[config.mk]
export PLATFORM = ihp-sg13g2
export DESIGN_NAME = write_back_sequencer
export DESIGN_NICKNAME = d
export VERILOG_FILES = /design/src/rtl/write_back_sequencer.sv
export SDC_FILE = /design/constraint.sdc
export NUM_CORES = 1
export LEC_CHECK = 0
export ABC_AREA = 1
export BUFFER_PORTS_ARGS = -buffer_cell sg13g2_buf_2
export CORE_UTILIZATION = 49
export CTS_BUF_LIST = sg13g2_buf_8
export DETAILED_ROUTE_END_ITERATION = 8
export PLACE_DENSITY = 0.77
export SYNTH_ARGS = -nofsm -noshare
export SYNTH_HDL_FRONTEND = slang
export SYNTH_SLANG_ARGS = --single-unit
[constraint.sdc]
create_clock -name clk -period 1.4 [get_ports clk]
set_clock_uncertainty 0.2 [all_clocks]
set_input_delay 0 -clock clk [delete_from_list [all_inputs] [get_ports clk]]
set_output_delay 0 -clock clk [all_outputs]
set_load 0.005 [all_outputs]
[src/rtl/write_back_sequencer.sv]
// Write-back sequencer: steps one instruction's register write-back through
// an optional memory wait, one or two register-file writes, and a done pulse.
module write_back_sequencer #(
  parameter int unsigned MEM_TIMEOUT = 15
) (
  input  logic       clk,
  input  logic       reset,
  input  logic       start,
  input  logic [2:0] wb_class,
  input  logic       mem_ready,
  output logic [1:0] WriteRegCtrl,
  output logic [1:0] WbSrcSel,
  output logic       RegWrite,
  output logic       busy,
  output logic       done,
  output logic       error
);

  localparam int unsigned CLS_W = 3;
  localparam int unsigned CNT_W = 8;

  localparam logic [CLS_W-1:0] CLS_NONE  = CLS_W'(0);
  localparam logic [CLS_W-1:0] CLS_RTYPE = CLS_W'(1);
  localparam logic [CLS_W-1:0] CLS_ITYPE = CLS_W'(2);
  localparam logic [CLS_W-1:0] CLS_LINK  = CLS_W'(3);
  localparam logic [CLS_W-1:0] CLS_LOAD  = CLS_W'(4);
  localparam logic [CLS_W-1:0] CLS_POP   = CLS_W'(5);
  localparam logic [CLS_W-1:0] CLS_PUSH  = CLS_W'(6);
  localparam logic [CLS_W-1:0] CLS_RSVD  = CLS_W'(7);

  localparam logic [CNT_W-1:0] CNT_LAST = CNT_W'(MEM_TIMEOUT - 1);

  typedef enum logic [2:0] {
    S_IDLE,
    S_WAIT_MEM,
    S_WRITE1,
    S_WRITE2,
    S_DONE
  } state_e;

  state_e           state_q, state_d;
  logic [CLS_W-1:0] cls_q, cls_d;
  logic [CNT_W-1:0] cnt_q, cnt_d;
  logic             abort_q, abort_d;

  logic [1:0] wr_ctrl_d, wb_src_d;
  logic       reg_write_d, busy_d, done_d, error_d;

  // Next-state logic; outputs are decoded from the next state so they register as Moore outputs
  always_comb begin
    state_d = state_q;
    cls_d   = cls_q;
    cnt_d   = cnt_q;
    abort_d = abort_q;

    case (state_q)
      S_IDLE: begin
        abort_d = 1'b0;
        if (start) begin
          cls_d = wb_class;
          cnt_d = '0;
          case (wb_class)
            CLS_NONE, CLS_RSVD: state_d = S_DONE;
            CLS_LOAD, CLS_POP:  state_d = S_WAIT_MEM;
            default:            state_d = S_WRITE1;
          endcase
        end
      end
      S_WAIT_MEM: begin
        if (mem_ready) begin
          state_d = S_WRITE1;
        end else if (cnt_q == CNT_LAST) begin
          state_d = S_DONE;
          abort_d = 1'b1;
        end else begin
          cnt_d = cnt_q + CNT_W'(1);
        end
      end
      S_WRITE1: state_d = (cls_q == CLS_POP) ? S_WRITE2 : S_DONE;
      S_WRITE2: state_d = S_DONE;
      S_DONE:   state_d = S_IDLE;
      default:  state_d = S_IDLE;
    endcase

    wr_ctrl_d   = 2'd0;
    wb_src_d    = 2'd0;
    reg_write_d = 1'b0;
    busy_d      = 1'b0;
    done_d      = 1'b0;
    error_d     = 1'b0;

    case (state_d)
      S_WAIT_MEM: busy_d = 1'b1;
      S_WRITE1: begin
        busy_d      = 1'b1;
        reg_write_d = 1'b1;
        case (cls_d)
          CLS_RTYPE: begin wr_ctrl_d = 2'd0; wb_src_d = 2'd0; end
          CLS_ITYPE: begin wr_ctrl_d = 2'd3; wb_src_d = 2'd0; end
          CLS_LINK:  begin wr_ctrl_d = 2'd2; wb_src_d = 2'd2; end
          CLS_LOAD,
          CLS_POP:   begin wr_ctrl_d = 2'd3; wb_src_d = 2'd1; end
          CLS_PUSH:  begin wr_ctrl_d = 2'd1; wb_src_d = 2'd3; end
          default:   begin wr_ctrl_d = 2'd0; wb_src_d = 2'd0; end
        endcase
      end
      S_WRITE2: begin
        busy_d      = 1'b1;
        reg_write_d = 1'b1;
        wr_ctrl_d   = 2'd1;
        wb_src_d    = 2'd3;
      end
      S_DONE: begin
        done_d  = 1'b1;
        error_d = (cls_d == CLS_RSVD) || abort_d;
      end
      default: ;
    endcase
  end

  always_ff @(posedge clk or negedge reset) begin
    if (!reset) begin
      state_q      <= S_IDLE;
      cls_q        <= '0;
      cnt_q        <= '0;
      abort_q      <= 1'b0;
      WriteRegCtrl <= 2'd0;
      WbSrcSel     <= 2'd0;
      RegWrite     <= 1'b0;
      busy         <= 1'b0;
      done         <= 1'b0;
      error        <= 1'b0;
    end else begin
      state_q      <= state_d;
      cls_q        <= cls_d;
      cnt_q        <= cnt_d;
      abort_q      <= abort_d;
      WriteRegCtrl <= wr_ctrl_d;
      WbSrcSel     <= wb_src_d;
      RegWrite     <= reg_write_d;
      busy         <= busy_d;
      done         <= done_d;
      error        <= error_d;
    end
  end

endmodule

After elaboration in Yosys (flattened, before gate mapping)
Index checks and enable logic that the tools add are counted.
- logic and storage cells: 66
- input port bits: 7
- bits in registers: 23
- add/sub/neg operators: 1
- eq/ne operators: 21
- reduce and logical (&&, ||, !) cells: 11
- mux-type cells: 23
- operators by type and width (operator ; number):
    3-bit == test, second input constant ; 9
    8-bit 2-to-1 mux ; 3
    3-bit by 2-bit == test with 1-bit output, second input constant ; 6
    3-bit 2-to-1 mux ; 6
    8-bit one-hot mux with 2 select lines ; 1
    2-bit one-hot mux with 3 select lines ; 2
    3-bit one-hot mux with 4 select lines ; 1
    8-bit by 1-bit adder with 8-bit output, second input constant ; 1
    8-bit by 4-bit == test with 1-bit output, second input constant ; 1
    2-bit one-hot mux with 2 select lines ; 2
    2-bit OR reduction ; 4
    3-bit by 1-bit == test with 1-bit output, second input constant ; 2
    3-bit zero test ; 2
    1-bit 2-to-1 mux ; 6
    2-bit inequality test, second input constant ; 3
    3-bit one-hot mux with 2 select lines ; 1
    3-bit OR reduction ; 2
    4-bit AND reduction ; 1
    1-bit one-hot mux with 2 select lines ; 1
    2-bit nonzero test ; 1
    1-bit logical OR ; 1

Longest topological paths before layout
Gate-level depths: netlist (run 1).
- word-level depth: 8
- depth in mapped cells: 9
- mapped depth without buffers: 9

Worst setup path after synthesis (run 1)
Ideal clock, no wire load.
- kind: register -> register
- start: register state_q[1]
- end: register WbSrcSel[1]
- setup time: 118 ps
- required time: 1082 ps
- stages on the path, launching flop included: 10
- arrival time: 849 ps
- setup slack: 233 ps
- period minus slack after synthesis: 1167 ps
- path through: dfrbpq_1 nor2_2 nand3_1 buf_4 nand2_1 nand2_2 nand3_1 nand2_1 nor2b_1 nor2b_1
- word-level cells in the longest chain between the ends: 6
- elaborated cells between the ends (all ways): 18
- RTL lines (what ; RTL line ; RTL):
    from (decl) ; 41 ; state_e state_q, state_d;
    from (signal assigned) ; 134 ; state_q <= state_d;
    3-bit zero test * ; 56 ; case (state_q)
    3-bit 2-to-1 mux * ; 56 ;
    named net cls_d[0] ; 42 ; logic [CLS_W-1:0] cls_q, cls_d;
    3-bit == test ; 97 ; case (cls_d)
    2-bit OR reduction ; n/a ;
    2-bit one-hot mux with 3 select lines * ; 97 ;
    2-bit one-hot mux with 2 select lines * ; 92 ; case (state_d)
    named net wb_src_d[1] ; 46 ; logic [1:0] wr_ctrl_d, wb_src_d;
    to (signal assigned) ; 139 ; WbSrcSel <= wb_src_d;
    to (decl) ; 12 ; output logic [1:0] WbSrcSel,
The timed path passes the listed nets; every way through them passes the cells marked *.
A chain may end at the register's enable or synchronous reset.

==> flow_summary.ini, run 1 <==
[timing]
fin_hold_ws_ps = 40.3
min_period_ps = 1330
drv_slew = 0
setup_viol = 0
worst_slew_pin_slew_ps = 231
finalCritPeriodShare_pct = 95.1
rsz0062_at_grt = yes
hold_viol_final = 0
drv_fanout = 0
max_freq_ghz = 0.751
max-slew-margin-rel_pct = 90.8

[setup_path]
path_max_fanout = 6
required_ps = 1220
crit_type = flop to flop
crit_arrival_ps = 1150
cp-end-kind = flop
worstSetupStartpointType = flop

[die]
core_area_sq_um = 3800
rows = 16
start_util_pct = 52.1
tapCellCount = 0
io_pins = 15
dieHeight_microns = 98.6
die_area_sq_um = 9710
fp.dieW_microns = 98.6

[placed_design]
place_congestion = 0.487
dpl.cell_count = 157
io_buffers = 14
place_hpwl_microns = 2610

[yosys]
synthesis.area_sq_um = 1980
yosysSeqAreaShare_pct = 52.0
avgSynthCellArea_sq_um = 14.3
synth_area_leaders = dfrbpq_1, nand2_1, nor2_1
synth_seq_cells = 21
ys_types = 18
synth_top_area_share_pct = 52.0
synth_warnings = 1
synthCells = 138
synth_fp_nets = 145
synth_top_area_cell = dfrbpq_1

[global_routing]
grt_max_degree = 9
grt_pass1_wl_microns = 5620
grt-ovfl-total = 0
antenna_found_initial = 0
grt_pass1_vias = 974
track_usage_pct = 5.34

[clock_tree]
htreeDepth = 2
clk_pin_slew_ps = 30
clockRootBuffer = buf_8
clock-sinks = 21
cts_buffers = 5
insertion_delay_ps = 140
cts_tree = built
cts_max_path_buffers = 2

[drt]
antenna_left = 0
wl_microns = 3450
first_pass_iters = 4
drt-initial-drc-count = 118
avgRoutedWirePerCell_microns = 19.5
vias = 974
drc = 0
vias_per_cell = 5.50

[pwr]
power_density_nw_per_um2 = 902
p_leak_nw = 99.5
vdd_drop_max_mv = 4.72

[finish]
antenna_cells = 0
stdcell_count = 177
layout-drive-gt1-share_pct = 19.8
syn_to_final_growth_pct = 22.1
fillers = 209
fin_nets = 183

[run]
drv_cap = 0

[hold_path]
hold_class = input pin to flop

[status]
outcome = finished clean
[placed cells by master, fill, tap and decap left out, drive strengths merged]
cell type,n
a21oi,7
nand4,6
nand3b,1
buf,33
dlygate4sd3,5
nand2b,3
nor2,22
o21ai,6
nor3,6
a22oi,1
nand3,9
dfrbpq,21
nor2b,5
inv,25
nand2,27
[where the power goes]
group,total (W),internal (W),switching (W)
sequential,0.00111,0.00106,0.0000545
combinational,0.000640,0.000262,0.000379
clock,0.000425,0.000270,0.000155
[worst max-delay path, stage by stage, from the launching register on]
cell,delay (ps)
dfrbpq_2,190
nor2_2,130
nand3_1,170
buf_2,130
nand2b_1,60
nand2_2,90
inv_4,40
nand3_1,70
nor2b_1,80
nor2b_1,40
[layout make-up]
class	count	area [sq um]	area share (%)
timing repair buffer	33	318	13.1
inverter	22	131	5.41
clock inverter	3	16.3	0.676
clock buffer	5	118	4.88
multi-input combinational	93	804	33.3
sequential	21	1030	42.6
[Yosys cell counts]
library cell  number
nand3b_1           1
nor2b_1            4
nand2b_1           3
nor2_1            20
inv_1             21
nor2b_2            1
o21ai_1            6
a22oi_1            1
nand4_1            6
nand3_1            9
nand2_1           23
inv_4              1
dfrbpq_1          21
nand2_2            4
a21oi_1            7
buf_4              2
nor2_2             2
nor3_1             6
[state kept, by name (all words and copies together), names as in the netlist]
| register | count |
|---|---|
| WbSrcSel | 2 |
| WriteRegCtrl | 2 |
| abort_q | 1 |
| busy | 1 |
| cls_q | 3 |
| cnt_q | 8 |
| done | 1 |
| error | 1 |
| state_q | 2 |
[stage by stage]
step / TNS, ps / cell area [sq um] / power, W / utilization [%] / setup WS [ps]
final: 0 / 2420 / 0.00218 / 63.5 / 68.2
after global routing: -37.7 / 2420 / 0.00231 / 63.5 / -13.4
after CTS: 0 / 2330 / 0.00212 / 61.2 / 23.5
after detailed placement: 0 / 2130 / 0.00168 / 56.0 / 40.1
after global placement: 0 / 2130 / 0.00166 / 56.0 / 99.2
after floorplan: 0 / 1980 / 0.00150 / - / 233
[cells by family (layout without fill, tap and decap cells)]
| kind of cell | after synthesis | count (layout) | share of synthesized area (%) |
|---|---|---|---|
| compound gates | 14 | 14 | 6.51 |
| buf+inv | 24 | 63 | 7.79 |
| flops | 21 | 21 | 52.0 |
| simple gates | 79 | 79 | 33.7 |
[metal layers]
layer	up-vias	track usage [%]	wire, microns
Metal1	533	-	-
Metal2	424	13.7	1870
Metal3	17	8.36	1450
Metal4	0	0	143
Metal5	-	0	0
[path summary, 6_finish.rpt]
path,startpoint,end,slack (ps),cells past startpoint
max,done,WbSrcSel[1],70,9
max reg2reg,done,WbSrcSel[1],70,9
min in group asynchronous,reset,cls_q[1],250,2
min,wb_class[2],state_q[0],40,5
min reg2reg,cnt_q[2],cnt_q[2],100,2
max in group asynchronous,reset,cnt_q[2],450,3
[timing repair]
item	in CTS	in global routing
resized for setup	0	9
hold buffers	4	1
setup buffers	0	7
endpoints found under the setup margin	0	12
endpoints found under the hold margin	10	1
Power figures use the tool's default switching activity.
==> run 2: changes to the inputs <==
--- a/config.mk
+++ b/config.mk
@@ -11,6 +11,7 @@
 export CTS_BUF_LIST = sg13g2_buf_8
 export DETAILED_ROUTE_END_ITERATION = 8
 export PLACE_DENSITY = 0.77
+export RECOVER_POWER = 50
 export SYNTH_ARGS = -nofsm -noshare
 export SYNTH_HDL_FRONTEND = slang
 export SYNTH_SLANG_ARGS = --single-unit
==> constraint.sdc (replaced) <==
create_clock -name clk -period 1.4 [get_ports clk]
set_clock_uncertainty 0.2 [all_clocks]
set_input_delay 0 -clock clk [delete_from_list [all_inputs] [get_ports clk]]
set_output_delay 0 -clock clk [all_outputs]
set_load 0.05 [all_outputs]
==> flow_summary.ini, run 2 (synthesized netlist as in run 1, its figures left out) <==
[clock_tree]
cts_buffers = 5
htreeDepth = 2
cts_max_path_buffers = 2
clock-sinks = 21
clockRootBuffer = buf_8
insertion_delay_ps = 140
cts_tree = built
clk_pin_slew_ps = 30

[status]
outcome = finished clean

[pwr]
total_power_w = 0.00230
netSwitchingPower_w = 0.000724
power_density_nw_per_um2 = 958
p_int_w = 0.00158
pwr-share-clk_pct = 18.5
vdd_drop_max_mv = 4.46
power_frac_comb_pct = 33.1
power_switching_share_pct = 31.5
p_seq_share_pct = 48.4
p_leak_nw = 99.2

[timing]
rsz0062_at_grt = yes
fin_hold_ws_ps = 43.1
drv_slew = 0
finalCritPeriodShare_pct = 94.7
setup_viol = 0
hold_viol_final = 0
min_period_ps = 1330
max_freq_ghz = 0.754
max-slew-margin-rel_pct = 90.7
drv_fanout = 0
worst_slew_pin_slew_ps = 234

[die]
tapCellCount = 0
fp.dieW_microns = 98.6
start_util_pct = 52.1
die_area_sq_um = 9710
io_pins = 15
dieHeight_microns = 98.6
rows = 16
core_area_sq_um = 3800

[finish]
stdcell_area_sq_um = 2400
stdcell_count = 177
antenna_cells = 0
final_common_cell = inv_1
syn_to_final_growth_pct = 21.3
largest_register_ffs = 8
fillers = 212
layout-drive-gt1-share_pct = 14.7
final_core_util_pct = 63.1
largest_registers = cnt_q x8, cls_q x3
layout_common_cells = inv_1, nand2_1, dfrbpq_1, nor2_1, buf_1
regMostFlops = cnt_q
fin_nets = 183

[drt]
metal3_wirelength_microns = 1450
drc = 0
wl_metal4_microns = 126
antenna_left = 0
wirelength_metal2_microns = 1880
wl_microns = 3450
drt-initial-drc-count = 121
avgRoutedWirePerCell_microns = 19.5
first_pass_iters = 4
vias_per_cell = 5.52
vias = 977

[hold_path]
hold_class = input pin to flop

[setup_path]
cp-end-kind = flop
cp_slowest_cell = dfrbpq_2
crit_path_max_incr_delay_ps = 190
crit_type = flop to flop
path_cells = nor2_2, nand3_1, buf_2, nand2b_1, nand2_2, buf_1, a21oi_1, nor3_1
crit_arrival_ps = 1140
path_max_fanout = 6
required_ps = 1210
worstSetupStartpointType = flop

[run]
drv_cap = 0

[global_routing]
grt_pass1_vias = 974
grt_pass1_wl_microns = 5620
track_usage_pct = 5.34
grt-ovfl-total = 0
grt_max_degree = 9
antenna_found_initial = 0

[placed_design]
dpl.cell_count = 157
place_hpwl_microns = 2610
placed_area_sq_um = 2130
place_congestion = 0.487
io_buffers = 14
[run 2: cell types whose count changed in the layout (fill, tap and decap cells not counted)]
cell	change
buf_1	+9
buf_2	-9
[run 2: repair_timing]
action	4_1_cts	5_1_grt
gates resized for setup	0	9
endpoints found under the hold margin	10	1
setup buffers	0	7
endpoints found under the setup margin	0	12
hold buffers	4	1
[run 2: path summary, 6_finish.rpt]
path / depth (start not counted) / slack [ps] / start / endpoint
worst min-delay path: 5 / 40 / wb_class[2] / state_q[0]
worst max-delay path: 8 / 70 / done / WriteRegCtrl[1]
worst min register to register: 2 / 100 / cnt_q[2] / cnt_q[2]
max in group asynchronous: 3 / 390 / reset / cnt_q[2]
worst max register to register: 8 / 70 / done / WriteRegCtrl[1]
min in group asynchronous: 2 / 310 / reset / cls_q[1]
[run 2: layout make-up]
class | instances | area, sq um | share of cell area [%]
sequential | 21 | 1030 | 42.9
inverter | 22 | 131 | 5.44
clock buffer | 5 | 118 | 4.91
timing repair buffer | 33 | 301 | 12.5
multi-input combinational | 93 | 804 | 33.5
clock inverter | 3 | 16.3 | 0.680
[run 2: per-stage QoR]
step           setup TNS [ps]  setup WS, ps
2_1_floorplan               0          81.7
4_1_cts                     0          23.5
3_5_place_dp                0          40.1
3_3_place_gp                0          99.2
6_report                    0          73.7
5_1_grt                 -37.7         -13.4
[run 2: power by group through the flow]
stage / clock network [W] / registers, W / logic, W
finish: 0.000426 / 0.00111 / 0.000760
CTS: 0.000436 / 0.00111 / 0.000711
global route: 0.000463 / 0.00112 / 0.000843
floorplan: 0 / 0.00125 / 0.000383
global placement: 0 / 0.00111 / 0.000683
detailed placement: 0 / 0.00112 / 0.000699
[run 2: worst max-delay path, delay by kind of cell, from the launching register on]
family                 cells  cell delay (ps)
AND/OR/NAND/NOR            5              510
buffers and inverters      2              220
flip-flops                 1              190
AO/OA/AOI/OAI              1               80
[run 2: routing by layer]
metal / global-route usage [%] / share of wire (%)
Metal5: 0 / 0
Metal4: 0 / 3.7
Metal3: 8.36 / 42
Metal2: 13.7 / 54
==> run 3: changes to the inputs <==
--- a/config.mk
+++ b/config.mk
@@ -5,12 +5,12 @@
 export SDC_FILE = /design/constraint.sdc
 export NUM_CORES = 1
 export LEC_CHECK = 0
-export ABC_AREA = 1
 export BUFFER_PORTS_ARGS = -buffer_cell sg13g2_buf_2
+export CAP_MARGIN = 20
 export CORE_UTILIZATION = 49
 export CTS_BUF_LIST = sg13g2_buf_8
 export DETAILED_ROUTE_END_ITERATION = 8
-export PLACE_DENSITY = 0.77
+export PLACE_DENSITY = 0.78
 export RECOVER_POWER = 50
 export SYNTH_ARGS = -nofsm -noshare
 export SYNTH_HDL_FRONTEND = slang
==> constraint.sdc (replaced) <==
create_clock -name clk -period 1.3 [get_ports clk]
set_clock_uncertainty 0.2 [all_clocks]
set_input_delay 0 -clock clk [delete_from_list [all_inputs] [get_ports clk]]
set_output_delay 0 -clock clk [all_outputs]
set_load 0.05 [all_outputs]
==> flow_summary.ini, run 3 <==
[drt]
wl_metal4_microns = 116
metal3_wirelength_microns = 1530
drt-initial-drc-count = 83
wirelength_metal2_microns = 2000
avgRoutedWirePerCell_microns = 24.8
drc = 0
vias_per_cell = 6.45
antenna_left = 0
first_pass_iters = 4
vias = 948
wl_microns = 3640

[finish]
regMostFlops = cnt_q
final_common_cell = buf_1
layout-drive-gt1-share_pct = 15.0
stdcell_count = 147
fillers = 184
antenna_cells = 0
layout_common_cells = buf_1, dfrbpq_1, inv_1, nor2_1, nand2_1
fin_nets = 153
largest_registers = cnt_q x8, cls_q x3
largest_register_ffs = 8
syn_to_final_growth_pct = 22.1

[die]
fp.dieW_microns = 97.5
dieHeight_microns = 97.5
core_area_sq_um = 3740
tapCellCount = 0
die_area_sq_um = 9500
rows = 16
io_pins = 15
start_util_pct = 51.1

[global_routing]
grt_max_degree = 9
grt-ovfl-total = 0
grt_pass1_wl_microns = 5670
track_usage_pct = 5.62
antenna_found_initial = 0
grt_pass1_vias = 910

[setup_path]
crit_family = buffers and inverters
worst-path-stages = 7
cp-end-kind = flop
required_ps = 1120
cp_slowest_cell = dlygate4sd3_1
crit_path_max_incr_delay_ps = 360
crit_type = input pin to flop
worstSetupStartpointType = input pin
path_max_fanout = 5
crit_arrival_ps = 1080
path_cells = dlygate4sd3_1, buf_2, inv_1, a21oi_2, nor4_2, nand4_1, nand2b_1
path_buf_inv = 3
rrSetupSlack_ps = 60
r2r_cells = 7

[yosys]
yosys.area_share.simple_pct = 25.4
synth_top_area_share_pct = 53.8
synth_top_area_cell = dfrbpq_1
synth_fp_nets = 113
synth_ff_type = dfrbpq_1
synth_comb_area_leader = simple AND/OR/NAND/NOR gates
synth_warnings = 1
ys_types = 28
avgSynthCellArea_sq_um = 18.0
synth_xor_area_share_pct = 6.07
synth_most_common_cell = dfrbpq_1
synthCells = 106
synth_compound_area_share_pct = 7.40
yosysSeqAreaShare_pct = 53.8
synth_common_cells = dfrbpq_1, nor2_1, nand2_1
synthesis.area_sq_um = 1910
synth_seq_cells = 21
synth_area_leaders = dfrbpq_1, xnor2_1, nor2_1
muxShareOfSynthArea_pct = 4.08

[clock_tree]
clockRootBuffer = buf_8
clk_pin_slew_ps = 30
cts_buffers = 5
insertion_delay_ps = 140
cts_max_path_buffers = 2
htreeDepth = 2
clock-sinks = 21
cts_tree = built

[timing]
setup_ws_ps = 40.6
max-slew-margin-rel_pct = 90.8
min_period_ps = 1260
setup_viol = 0
finalCritPeriodShare_pct = 96.9
worst_slew_pin_slew_ps = 231
hold_viol_final = 0
max_freq_ghz = 0.794
drv_fanout = 0
drv_slew = 0

[pwr]
p_int_w = 0.00167
vdd_drop_max_mv = 6.14
p_seq_share_pct = 50.3
power_density_nw_per_um2 = 1020
power_frac_comb_pct = 30.2
power_switching_share_pct = 29.4
pwr-share-clk_pct = 19.5
total_power_w = 0.00237
netSwitchingPower_w = 0.000698
p_leak_nw = 104

[placed_design]
io_buffers = 14
post-place-ws_ps = 56.4
place_hpwl_microns = 2610
place_congestion = 0.454
dpl.cell_count = 129

[run]
drv_cap = 0

[hold_path]
hold_class = input pin to flop
worstHoldPathCells = 4

[status]
outcome = finished clean
-- run 3: metal layers --
metal   vias up  track usage (%)  share of wire (%)
Metal5        -                0                  0
Metal4        0                0                3.2
Metal3       28             7.93                 42
Metal2      457             15.6                 55
Metal1      463                -                  -
-- run 3: cell families after synthesis --
logic type | after synthesis
AOI/OAI and AO/OA | 13
xor gates and xnor gates | 8
and+or+nand+nor | 52
DFF | 21
muxes | 4
buffers and inverters | 8
-- run 3: through the flow --
step	cell area [sq um]	utilization, %	TNS, ps	hold slack [ps]
after detailed placement	2090	55.9	0	5.50
after global routing	2340	62.4	-35.3	107
final	2340	62.4	0	89.8
after global placement	2090	55.9	0	5.28
after CTS	2310	61.6	0	63.4
after floorplan	1920	-	0	-103
-- run 3: path summary, 6_finish.rpt --
kind | startpoint | to
max | mem_ready | cnt_q[7]
min | start | cnt_q[7]
max reg2reg | state_q[1] | WbSrcSel[1]
min reg2reg | cnt_q[3] | cnt_q[3]
max in group asynchronous | reset | cnt_q[3]
min in group asynchronous | reset | state_q[0]
-- run 3: final cells by class --
class	count	area (sq um)	area share (%)
clock inverter	3	16.3	0.699
timing repair buffer	34	301	12.9
clock buffer	5	118	5.05
inverter	7	38.1	1.63
multi-input combinational	77	827	35.4
sequential	21	1030	44.3
-- run 3: what timing repair did --
item                                    4_1_cts  5_1_grt
hold endpoints to repair                      6        0
setup buffers                                 0        5
gates resized for setup                       0        2
endpoints found under the setup margin        0        9
hold buffers                                  5        0
-- run 3: worst min-delay path: cells and delay by family --
kind | cells | cell delay, ps
AOI/OAI and AO/OA | 1 | 130
buffers and inverters | 1 | 60
and+or+nand+nor | 2 | 180
-- run 3: power by group through the flow --
stage	Sequential [W]	Clock [W]	Combinational, W
final	0.00119	0.000462	0.000717
after global routing	0.00121	0.000494	0.000769
after CTS	0.00119	0.000470	0.000695
after detailed placement	0.00120	0	0.000676
after global placement	0.00119	0	0.000652
after floorplan	0.00132	0	0.000372
